$ cat src/rtl/lsu_pkg.sv
// Shared types and constants for the load/store unit: FSM states, access
// size encodings, default data-region limit and the request error check.
package lsu_pkg;

   typedef enum logic [2:0] {
      IDLE,
      RD,
      WR_SETUP,
      WR_PULSE,
      RESP
   } lsu_state_e;

   localparam logic [1:0] SZ_BYTE = 2'b00;
   localparam logic [1:0] SZ_HALF = 2'b01;
   localparam logic [1:0] SZ_WORD = 2'b10;
   localparam logic [1:0] SZ_ILL  = 2'b11;

   localparam logic [31:0] DATA_LIMIT_DEFAULT = 32'h0000_3000;

   // Rejects illegal size, misalignment and anything outside the data region.
   function automatic logic access_error(input logic [1:0]  size,
                                         input logic [31:0] addr,
                                         input logic [31:0] limit);
      logic err;
      err = (addr >= limit);
      case (size)
         SZ_HALF: err = err | addr[0];
         SZ_WORD: err = err | (|addr[1:0]);
         SZ_ILL:  err = 1'b1;
         default: err = err;
      endcase
      return err;
   endfunction

endpackage

$ cat src/rtl/lsu_lane_align.sv
// Combinational lane logic: extracts/extends sub-word loads from a memory word
// and merges sub-word store data into it.
module lsu_lane_align
   import lsu_pkg::*;
(
   input  logic [1:0]  addr_lo,
   input  logic [1:0]  size,
   input  logic        is_signed,
   input  logic [31:0] word,
   input  logic [31:0] wdata,
   output logic [31:0] load_data,
   output logic [31:0] store_data
);

   logic [31:0] shifted;
   logic [31:0] lane_mask;
   logic [31:0] lane_data;
   logic [4:0]  shamt;

   always_comb begin
      load_data  = '0;
      store_data = word;
      shifted    = '0;
      lane_mask  = '0;
      lane_data  = '0;
      shamt      = '0;
      case (size)
         SZ_BYTE: begin
            shamt      = {addr_lo, 3'b000};
            shifted    = word >> shamt;
            load_data  = {{24{is_signed & shifted[7]}}, shifted[7:0]};
            lane_mask  = 32'h0000_00FF << shamt;
            lane_data  = {24'h0, wdata[7:0]} << shamt;
            store_data = (word & ~lane_mask) | lane_data;
         end
         SZ_HALF: begin
            shamt      = {addr_lo[1], 4'b0000};
            shifted    = word >> shamt;
            load_data  = {{16{is_signed & shifted[15]}}, shifted[15:0]};
            lane_mask  = 32'h0000_FFFF << shamt;
            lane_data  = {16'h0, wdata[15:0]} << shamt;
            store_data = (word & ~lane_mask) | lane_data;
         end
         default: begin
            load_data  = word;
            store_data = wdata;
         end
      endcase
   end

endmodule

$ cat src/rtl/load_store_unit.sv
// Data-side load/store unit: valid/ready request/response front end driving a
// combinational memory port, with read-modify-write for sub-word stores.
module load_store_unit
   import lsu_pkg::*;
#(
   parameter logic [31:0] DATA_LIMIT = DATA_LIMIT_DEFAULT
) (
   input  logic        clk,
   input  logic        rst_n,
   input  logic        req_valid,
   output logic        req_ready,
   input  logic        req_write,
   input  logic [1:0]  req_size,
   input  logic        req_signed,
   input  logic [31:0] req_addr,
   input  logic [31:0] req_wdata,
   output logic        resp_valid,
   input  logic        resp_ready,
   output logic [31:0] resp_rdata,
   output logic        resp_err,
   output logic [31:0] mem_addr,
   output logic [31:0] mem_wdata,
   output logic        mem_read,
   output logic        mem_write,
   input  logic [31:0] mem_rdata
);

   lsu_state_e  state_q, state_d;
   logic        write_q, write_d;
   logic [1:0]  size_q, size_d;
   logic        signed_q, signed_d;
   logic [1:0]  addr_lo_q, addr_lo_d;
   logic [31:0] wdata_q, wdata_d;
   logic [31:0] mem_addr_q, mem_addr_d;
   logic [31:0] mem_wdata_q, mem_wdata_d;
   logic        mem_read_q, mem_read_d;
   logic        mem_write_q, mem_write_d;
   logic [31:0] resp_rdata_q, resp_rdata_d;
   logic        resp_err_q, resp_err_d;
   logic        req_err;
   logic [31:0] load_data;
   logic [31:0] store_data;

   lsu_lane_align u_lane_align (
      .addr_lo    (addr_lo_q),
      .size       (size_q),
      .is_signed  (signed_q),
      .word       (mem_rdata),
      .wdata      (wdata_q),
      .load_data  (load_data),
      .store_data (store_data)
   );

   assign req_err = access_error(req_size, req_addr, DATA_LIMIT);

   always_comb begin
      state_d      = state_q;
      write_d      = write_q;
      size_d       = size_q;
      signed_d     = signed_q;
      addr_lo_d    = addr_lo_q;
      wdata_d      = wdata_q;
      mem_addr_d   = mem_addr_q;
      mem_wdata_d  = mem_wdata_q;
      resp_rdata_d = resp_rdata_q;
      resp_err_d   = resp_err_q;
      case (state_q)
         IDLE: begin
            if (req_valid) begin
               write_d      = req_write;
               size_d       = req_size;
               signed_d     = req_signed;
               addr_lo_d    = req_addr[1:0];
               wdata_d      = req_wdata;
               resp_rdata_d = '0;
               resp_err_d   = req_err;
               // Rejected requests leave the memory port registers untouched.
               if (req_err) begin
                  state_d = RESP;
               end else begin
                  mem_addr_d = {req_addr[31:2], 2'b00};
                  if (req_write && (req_size == SZ_WORD)) begin
                     mem_wdata_d = req_wdata;
                     state_d     = WR_SETUP;
                  end else begin
                     state_d = RD;
                  end
               end
            end
         end
         RD: begin
            if (write_q) begin
               mem_wdata_d = store_data;
               state_d     = WR_SETUP;
            end else begin
               resp_rdata_d = load_data;
               state_d      = RESP;
            end
         end
         WR_SETUP: state_d = WR_PULSE;
         WR_PULSE: state_d = RESP;
         RESP: begin
            if (resp_ready) state_d = IDLE;
         end
         default: state_d = IDLE;
      endcase
      // Strobes come straight from flops so mem_write is glitch-free.
      mem_read_d  = (state_d == RD);
      mem_write_d = (state_d == WR_PULSE);
   end

   always_ff @(posedge clk or negedge rst_n) begin
      if (!rst_n) begin
         state_q      <= IDLE;
         write_q      <= 1'b0;
         size_q       <= SZ_BYTE;
         signed_q     <= 1'b0;
         addr_lo_q    <= '0;
         wdata_q      <= '0;
         mem_addr_q   <= '0;
         mem_wdata_q  <= '0;
         mem_read_q   <= 1'b0;
         mem_write_q  <= 1'b0;
         resp_rdata_q <= '0;
         resp_err_q   <= 1'b0;
      end else begin
         state_q      <= state_d;
         write_q      <= write_d;
         size_q       <= size_d;
         signed_q     <= signed_d;
         addr_lo_q    <= addr_lo_d;
         wdata_q      <= wdata_d;
         mem_addr_q   <= mem_addr_d;
         mem_wdata_q  <= mem_wdata_d;
         mem_read_q   <= mem_read_d;
         mem_write_q  <= mem_write_d;
         resp_rdata_q <= resp_rdata_d;
         resp_err_q   <= resp_err_d;
      end
   end

   assign req_ready  = (state_q == IDLE);
   assign resp_valid = (state_q == RESP);
   assign resp_rdata = resp_rdata_q;
   assign resp_err   = resp_err_q;
   assign mem_addr   = mem_addr_q;
   assign mem_wdata  = mem_wdata_q;
   assign mem_read   = mem_read_q;
   assign mem_write  = mem_write_q;

endmodule

$ cat config.mk
export PLATFORM = asap7
export DESIGN_NAME = load_store_unit
export DESIGN_NICKNAME = d
export VERILOG_FILES = /design/src/rtl/lsu_pkg.sv /design/src/rtl/lsu_lane_align.sv /design/src/rtl/load_store_unit.sv
export SDC_FILE = /design/constraint.sdc
export NUM_CORES = 1
export LEC_CHECK = 0
export ABC_AREA = 1
export BUFFER_PORTS_ARGS = -buffer_cell BUFx2_ASAP7_75t_R
export CAP_MARGIN = 20
export CORE_MARGIN = 0.75
export CORE_UTILIZATION = 50
export CORNER = BC
export DETAILED_ROUTE_END_ITERATION = 8
export PLACE_DENSITY = 0.71
export REMOVE_ABC_BUFFERS = 1
export SLEW_MARGIN = 25
export SYNTH_ARGS = -nofsm -noshare
export SYNTH_HDL_FRONTEND = slang
export SYNTH_SLANG_ARGS = --single-unit
$ cat constraint.sdc
# times in ps, capacitances in fF
create_clock -name clk -period 375 [get_ports clk]
set_input_delay 0 -clock clk [delete_from_list [all_inputs] [get_ports clk]]
set_output_delay 0 -clock clk [all_outputs]
set_load 1 [all_outputs]
==> metrics.yaml, run 1 <==
timing.critical_path.slowest_cell_delay_ps: 58
i_o_pins: 205
cpMostUsedCell: "NAND2x1"
initialDrtViolationCount: 146
cell_type_with_the_largest_total_area_after_synthesis: "DFFASRHQNx1"
failed_checks: "negative hold slack"
portBuffers: 202
synth_comb_area_leader: "simple AND/OR/NAND/NOR gates"
worstHoldPathCells: 8
mean_number_of_vias_per_cell: 6.316
route.m4.wl_um: 441
first_pass_iters: 4
mostFrequentLayoutCells: "BUFx2 (589), NAND2x1 (236), INVx1 (172)"
dr_wl_cell_um: 1.841
path_cells: "AND3x1, NAND2x2, INVx1, NAND2x1, OAI21x1, BUFx3, NAND2x1, BUFx2, NAND2x1"
dp_hpwl_mm: 2.195
grt_pass1_vias: 10880
die_area_um2: 311.0
final_min_period_over_clock_period: 0.8238
timing.rr.end: "mem_wdata[25]"
timing.reg2reg.setup_slack_ps: 66
finalWirelength_mm: 3.468
grt-ovfl-total: 0
max_slew_margin: 0.1849
cts_hold_buffers: 300
grt_start_max_net_pins: 139
max_freq_mhz: 3237
wl_m3_mm: 1.776
synth_simple_gate_area_share: 0.2751
multi_input_area_um2: 65.45
sequential_cell_area_um2: 52.31
static-leakage-power_nw: 102.3
root_buffer: "BUFx4"
synth_fa_ha_area_frac: 0
most_common_cell_after_layout_fill_and_taps_aside: "BUFx2"
ys_async_sr_fraction: 1.000
clk_transition_reported_paths_ps: 14
cellPowerDensity_mw_per_mm2: 9058
timing.final.ws_setup_ps: 66.06
synth-compound-area-share: 0.2277
rows: 59
count_of_cells_resized_by_post_cts_repair: 0
fin_setup_tns_ps: 0
synth-xor-area-share: 0
gp_routability_congestion: 0.5746
yosysUniqueCellTypes: 30
die_y_um: 17.64
syn-mean-instance-area_um2: 0.1252
dr_total_vias: 11900
run_status: "finished, violations left"
floorplan.initialDensity: 0.5078
hold_path.startpoint: "req_wdata[7]"
critPathSlowestCell: "INVx1"
period_needed_ps: 308.9
ff_latch_count_synth: 138
count_of_antenna_diodes_in_the_layout: 0
drcViolationCount: 0
critPathCaptureType: "register"
h_tree_depth: 4
prevailing_post_synth_register_cell: "DFFASRHQNx1"
hold_end: "mem_wdata[7]"
global_route_usage_sum: 0.1319
route.antenna.remaining_nets: 0
areaGrowthSynthToFinish_pct: 43.86
finish.net_count: 1857
cp_data_required_time_ps: 434
rsz0062_at_grt: "false"
postLayoutCoreUtil: 0.7306
clock_net_sink_count: 138
final_hold_viol_count: 1
postCtsSetupRepairBufs: 0
clock_tree_from_tritoncts: "done"
first_pass_grt_wire_length_mm: 5.212
yosys_warnings: 1
final.hold.worst_slack_ps: -0.4042
rr_startpoint: "state_q[0]"
cts_buffers: 17
cp.arrival_ps: 368
report.final.setup_viol: 0
worstSetupStartpointType: "register"
total_power_mw: 1.696
timing_worst_setup_path_type: "register to register"
layout-drive-gt1-share: 0.4015
worst-r2r-cell-count: 9
netlist_instances: 1040
worstHoldPathType: "primary input to register"
fin_worst_skew_ps: 6.134
cts-root-to-sink-buffers: 2
max_cap_viol_count: 0
die_width_um: 17.64
peakVddDrop_mv: 4.155
synth_top_cells_by_area: "DFFASRHQNx1 (40%), NAND2x1 (16%), NOR2x1 (8.9%)"
max_slew.worst_pin.slew_ps: 260.8
floorplan.core_area_um2: 256.3
path_max_fanout: 17
wl_m2_mm: 1.129
synth_seq_area_share: 0.4018
post-place-ws_ps: 88.89
synthesis.area_um2: 130.2
timing_max_transition_violations_final: 0
clock_latency_on_the_worst_skew_pair_ps: 65
post-synth-top-area-fraction: 0.4018
fillCellCount: 1360
## through the flow
stage | std cells | cell area, um^2
floorplan | 1122 | 131.6
global placement | 1462 | 151.7
detailed placement | 1463 | 151.9
CTS | 1795 | 180.5
global route | 1884 | 187.3
finish | 1884 | 187.3
## synth_stat cells (all sizes together) (13+ instances only)
cell type,n
NAND2,238
INV,175
DFFASRHQN,138
NOR2,133
AO21,90
BUF,56
OAI21,49
AOI21,47
AND2,26
OA21,26
AOI211,13
## cell families (layout without fill, tap and decap cells)
logic type      count (synthesis)  after routing
simple gates                  405            405
compound gates                264            264
buf+inv                       231            819
flops                         138            138
other cells                     2            140
## power breakdown
| part | total, mW | internal, mW | leakage (nW) | switching [mW] |
|---|---|---|---|---|
| combinational | 0.617 | 0.268 | 81.7 | 0.349 |
| sequential | 0.501 | 0.455 | 15.9 | 0.0453 |
| clock | 0.579 | 0.289 | 4.63 | 0.290 |
| total | 1.70 | 1.01 | 102 | 0.684 |
## flip-flops by register name (all words and copies together) (netlist names), 2 cells and up
register    flops
wdata_q        32
state_q         3
resp_rdata     32
mem_addr       30
addr_lo_q       2
mem_wdata      32
size_q          2
## routing by layer
layer  part of all wire  GRT usage
M7                    0          0
M6                    0          0
M5                0.035    0.03003
M4                 0.13    0.03283
M3                 0.51     0.2797
M2                 0.33     0.3009
## critical path, delay by kind of cell (launching register included)
family                 cells  cell delay (ps)
AO/OA/AOI/OAI              1               13
buffers and inverters      3              101
AND/OR/NAND/NOR            5              121
flip-flops                 1               51
## worst max path at each step
stage | start | endpoint | slack [ps] | cells after the start
after detailed placement | state_q[0] | mem_wdata[21] | 89 | 8
after global placement | addr_lo_q[1] | resp_rdata[25] | 91 | 8
after CTS | state_q[1] | resp_rdata[4] | 73 | 8
after global routing | state_q[1] | resp_rdata[4] | 57 | 8
after floorplan | state_q[2] | resp_rdata[10] | -79 | 7
final | state_q[0] | mem_wdata[25] | 66 | 9
## cell type report
type                       count  share of cell area
clock inverter                15             0.01806
tap                          118             0.01837
sequential                   138              0.2793
inverter                     175             0.04126
timing repair buffer         612              0.2428
clock buffer                  17             0.01798
tie                          140             0.03270
multi-input combinational    669              0.3495
No activity file was read; power rests on OpenSTA's default activity.
==> run 2, diff against run 1 <==
--- a/config.mk
+++ b/config.mk
@@ -12,7 +12,7 @@
 export CORE_UTILIZATION = 50
 export CORNER = BC
 export DETAILED_ROUTE_END_ITERATION = 8
-export PLACE_DENSITY = 0.71
+export PLACE_DENSITY = 0.73
 export REMOVE_ABC_BUFFERS = 1
 export SLEW_MARGIN = 25
 export SYNTH_ARGS = -nofsm -noshare
==> constraint.sdc (replaced) <==
# times in ps, capacitances in fF
create_clock -name clk -period 270 [get_ports clk]
set_input_delay 0 -clock clk [delete_from_list [all_inputs] [get_ports clk]]
set_output_delay 0 -clock clk [all_outputs]
set_load 1 [all_outputs]
==> run 2 against run 1 <==
Against the previous run:
- the run now ends clean
- die area unchanged
- worst setup slack got worse by 59 ps
- utilization rose by 0.24 points
- critical path depth down 1
- non-clock buffer count rose by 7
- global-route usage increased by 0.65 points
- count of clock-buffer cells in the layout unchanged
- final area up 0.33%
- first-iteration DRC count grew 27%
- critical endpoint is now mem_wdata[10]
- largest power group unchanged
==> metrics.yaml, run 2 (synthesized netlist as in run 1, its figures left out) <==
global_route_usage_sum: 0.1384  # +0.006497
portBuffers: 202  # unchanged
grt-ovfl-total: 0  # unchanged
critPathCaptureType: "register"
path_max_fanout: 11  # -6
rsz0062_at_grt: "false"
dr_wl_cell_um: 1.902  # +3.3%
report.final.setup_viol: 0  # unchanged
h_tree_depth: 4  # unchanged
dp_hpwl_mm: 2.317  # +5.6%
root_buffer: "BUFx4"
post_layout_nonfiller_instances: 1891  # +0.37%
die_area_um2: 311.0  # unchanged
grt_start_max_net_pins: 52  # -63%
layout-drive-gt1-share: 0.4038  # +0.002363
internal_power_mw: 1.405  # +39%
worstHoldPathType: "primary input to asynchronous set/reset pin"
startpoint: "size_q[1]"
drcViolationCount: 0  # unchanged
run_status: "completed"
finalWirelength_mm: 3.596  # +3.7%
grt_pass1_vias: 11170  # +2.6%
route.antenna.remaining_nets: 0  # unchanged
floorplan.core_area_um2: 256.3  # unchanged
clock_tree_from_tritoncts: "done"
critPathSlowestCell: "DFFASRHQNx1"
postCtsSetupRepairBufs: 0  # unchanged
pwr-share-seq: 0.292  # -0.003
cpMostUsedCell: "NAND2x1"
clock_latency_on_the_worst_skew_pair_ps: 63  # -2 ps
period_needed_ps: 262.8  # -46.11 ps
rows: 59  # unchanged
areaGrowthSynthToFinish_pct: 44.33
power_switching_share: 0.4049  # +0.001505
cp.arrival_ps: 319  # -48 ps
i_o_pins: 205  # unchanged
gp_routability_congestion: 0.6050  # +5.3%
clock_net_sink_count: 138  # unchanged
timing_worst_setup_path_type: "register to register"
cellPowerDensity_mw_per_mm2: 12570  # +39%
fillCellCount: 1283  # -5.7%
initialDrtViolationCount: 185  # +27%
max_slew_margin: 0.2841  # +0.09926
timing.critical_path.slowest_cell_delay_ps: 55  # -3 ps
max_freq_mhz: 3805  # +18%
final_hold_viol_count: 0  # -1
final_min_period_over_clock_period: 0.9734  # +0.1496
worstSetupStartpointType: "register"
peakVddDrop_mv: 5.476  # +32%
final.hold.worst_slack_ps: 0.01161  # +0.4158 ps
count_of_antenna_diodes_in_the_layout: 0  # unchanged
dr_total_vias: 11900  # -0.0084%
postLayoutCoreUtil: 0.7330  # +0.002389
path_cells: "NAND2x1, INVx1, AO21x1, NAND2x1, AOI21x1, BUFx2, NAND2x1, NAND2x1"
timing_max_transition_violations_final: 0  # unchanged
first_pass_grt_wire_length_mm: 5.449  # +4.5%
max_slew.worst_pin.slew_ps: 229.1  # -31.76 ps
clock_power_share: 0.342  # about the same
place_inst: 1474  # +0.75%
cp_data_required_time_ps: 326  # -107 ps
cts_buffers: 17  # unchanged
floorplan.initialDensity: 0.5078  # unchanged
power_dissipated_by_switching_net_loads_mw: 0.9562  # +40%
clk_transition_reported_paths_ps: 14  # about the same
rr_startpoint: "size_q[1]"
mostFrequentLayoutCells: "BUFx2 (586), NAND2x1 (236), INVx1 (172)"
fin_worst_skew_ps: 3.906  # -2.229 ps
mean_number_of_vias_per_cell: 6.292  # -0.38%
cts-root-to-sink-buffers: 2  # unchanged
finish.net_count: 1864  # +0.38%
static-leakage-power_nw: 102.3  # about the same
most_common_cell_after_layout_fill_and_taps_aside: "BUFx2"
comb_power_share: 0.366  # +0.002
max_cap_viol_count: 0  # unchanged
die_width_um: 17.64  # unchanged
die_y_um: 17.64  # unchanged
first_pass_iters: 4  # unchanged
==> run 2: cell types whose count changed in the layout (fill, tap and decap cells not counted), sizes merged <==
cell / change
BUF: +7
CKINVDC: +2
INV: -2
==> run 2: what timing repair did <==
item                       in CTS  in global routing
hold buffers                  302                 83
hold endpoints to repair      197                 47
setup endpoints to repair       0                  0
resized for setup               0                  0
==> run 2: final cells by class <==
class / count / area [um^2] / area share
tie: 140 / 6.124 / 0.03259
clock inverter: 15 / 3.805 / 0.02025
clock buffer: 17 / 3.368 / 0.01793
multi-input combinational: 669 / 65.45 / 0.3483
inverter: 175 / 7.727 / 0.04113
tap: 118 / 3.441 / 0.01831
sequential: 138 / 52.31 / 0.2784
timing repair buffer: 619 / 45.66 / 0.2430
==> run 2: worst paths after layout <==
| kind | endpoint | slack [ps] | cells past startpoint |
|---|---|---|---|
| setup / recovery | mem_wdata[10] | 7 | 8 |
| min in group clk | wdata_q[20] | 1 | 6 |
| hold / removal | resp_rdata[7] | 0.01 | 5 |
| hold reg to reg | mem_addr[27] | 41 | 1 |
| max in group asynchronous | mem_wdata[2] | 203 | 5 |
| setup reg to reg | mem_wdata[10] | 7 | 8 |
==> run 2: worst max-delay path, delay by kind of cell, from the launching register on <==
kind	cells	cell delay [ps]
AOI/OAI and AO/OA	2	59
DFF	1	55
and+or+nand+nor	4	83
buffers and inverters	2	53
==> run 2: power groups by stage <==
stage | Sequential (mW) | Combinational (mW) | Clock, mW
5_1_grt | 0.693 | 0.897 | 0.836
4_1_cts | 0.690 | 0.824 | 0.809
3_3_place_gp | 0.703 | 0.694 | 0
3_5_place_dp | 0.704 | 0.697 | 0
2_1_floorplan | 0.731 | 0.528 | 0
6_report | 0.691 | 0.863 | 0.807
==> run 2: per-layer routing <==
layer | GRT usage | wire, um | up-vias
M2 | 0.3155 | 1178 | 6310
M6 | 0 | 0 | 0
M4 | 0.03527 | 455 | 137
M1 | - | - | 4523
M5 | 0.02790 | 107 | 0
M7 | 0 | 0 | -
M3 | 0.2956 | 1855 | 929
==> run 2: through the flow <==
| step | area [um^2] | TNS (ps) | total power [mW] | setup WS [ps] |
|---|---|---|---|---|
| floorplan | 131.6 | -11764 | 1.260 | -184.0 |
| global placement | 152.7 | 0 | 1.398 | 33.47 |
| detailed placement | 152.7 | 0 | 1.401 | 26.98 |
| CTS | 181.8 | 0 | 2.323 | 13.31 |
| global route | 187.9 | 0 | 2.427 | 0.9975 |
| finish | 187.9 | 0 | 2.361 | 7.169 |
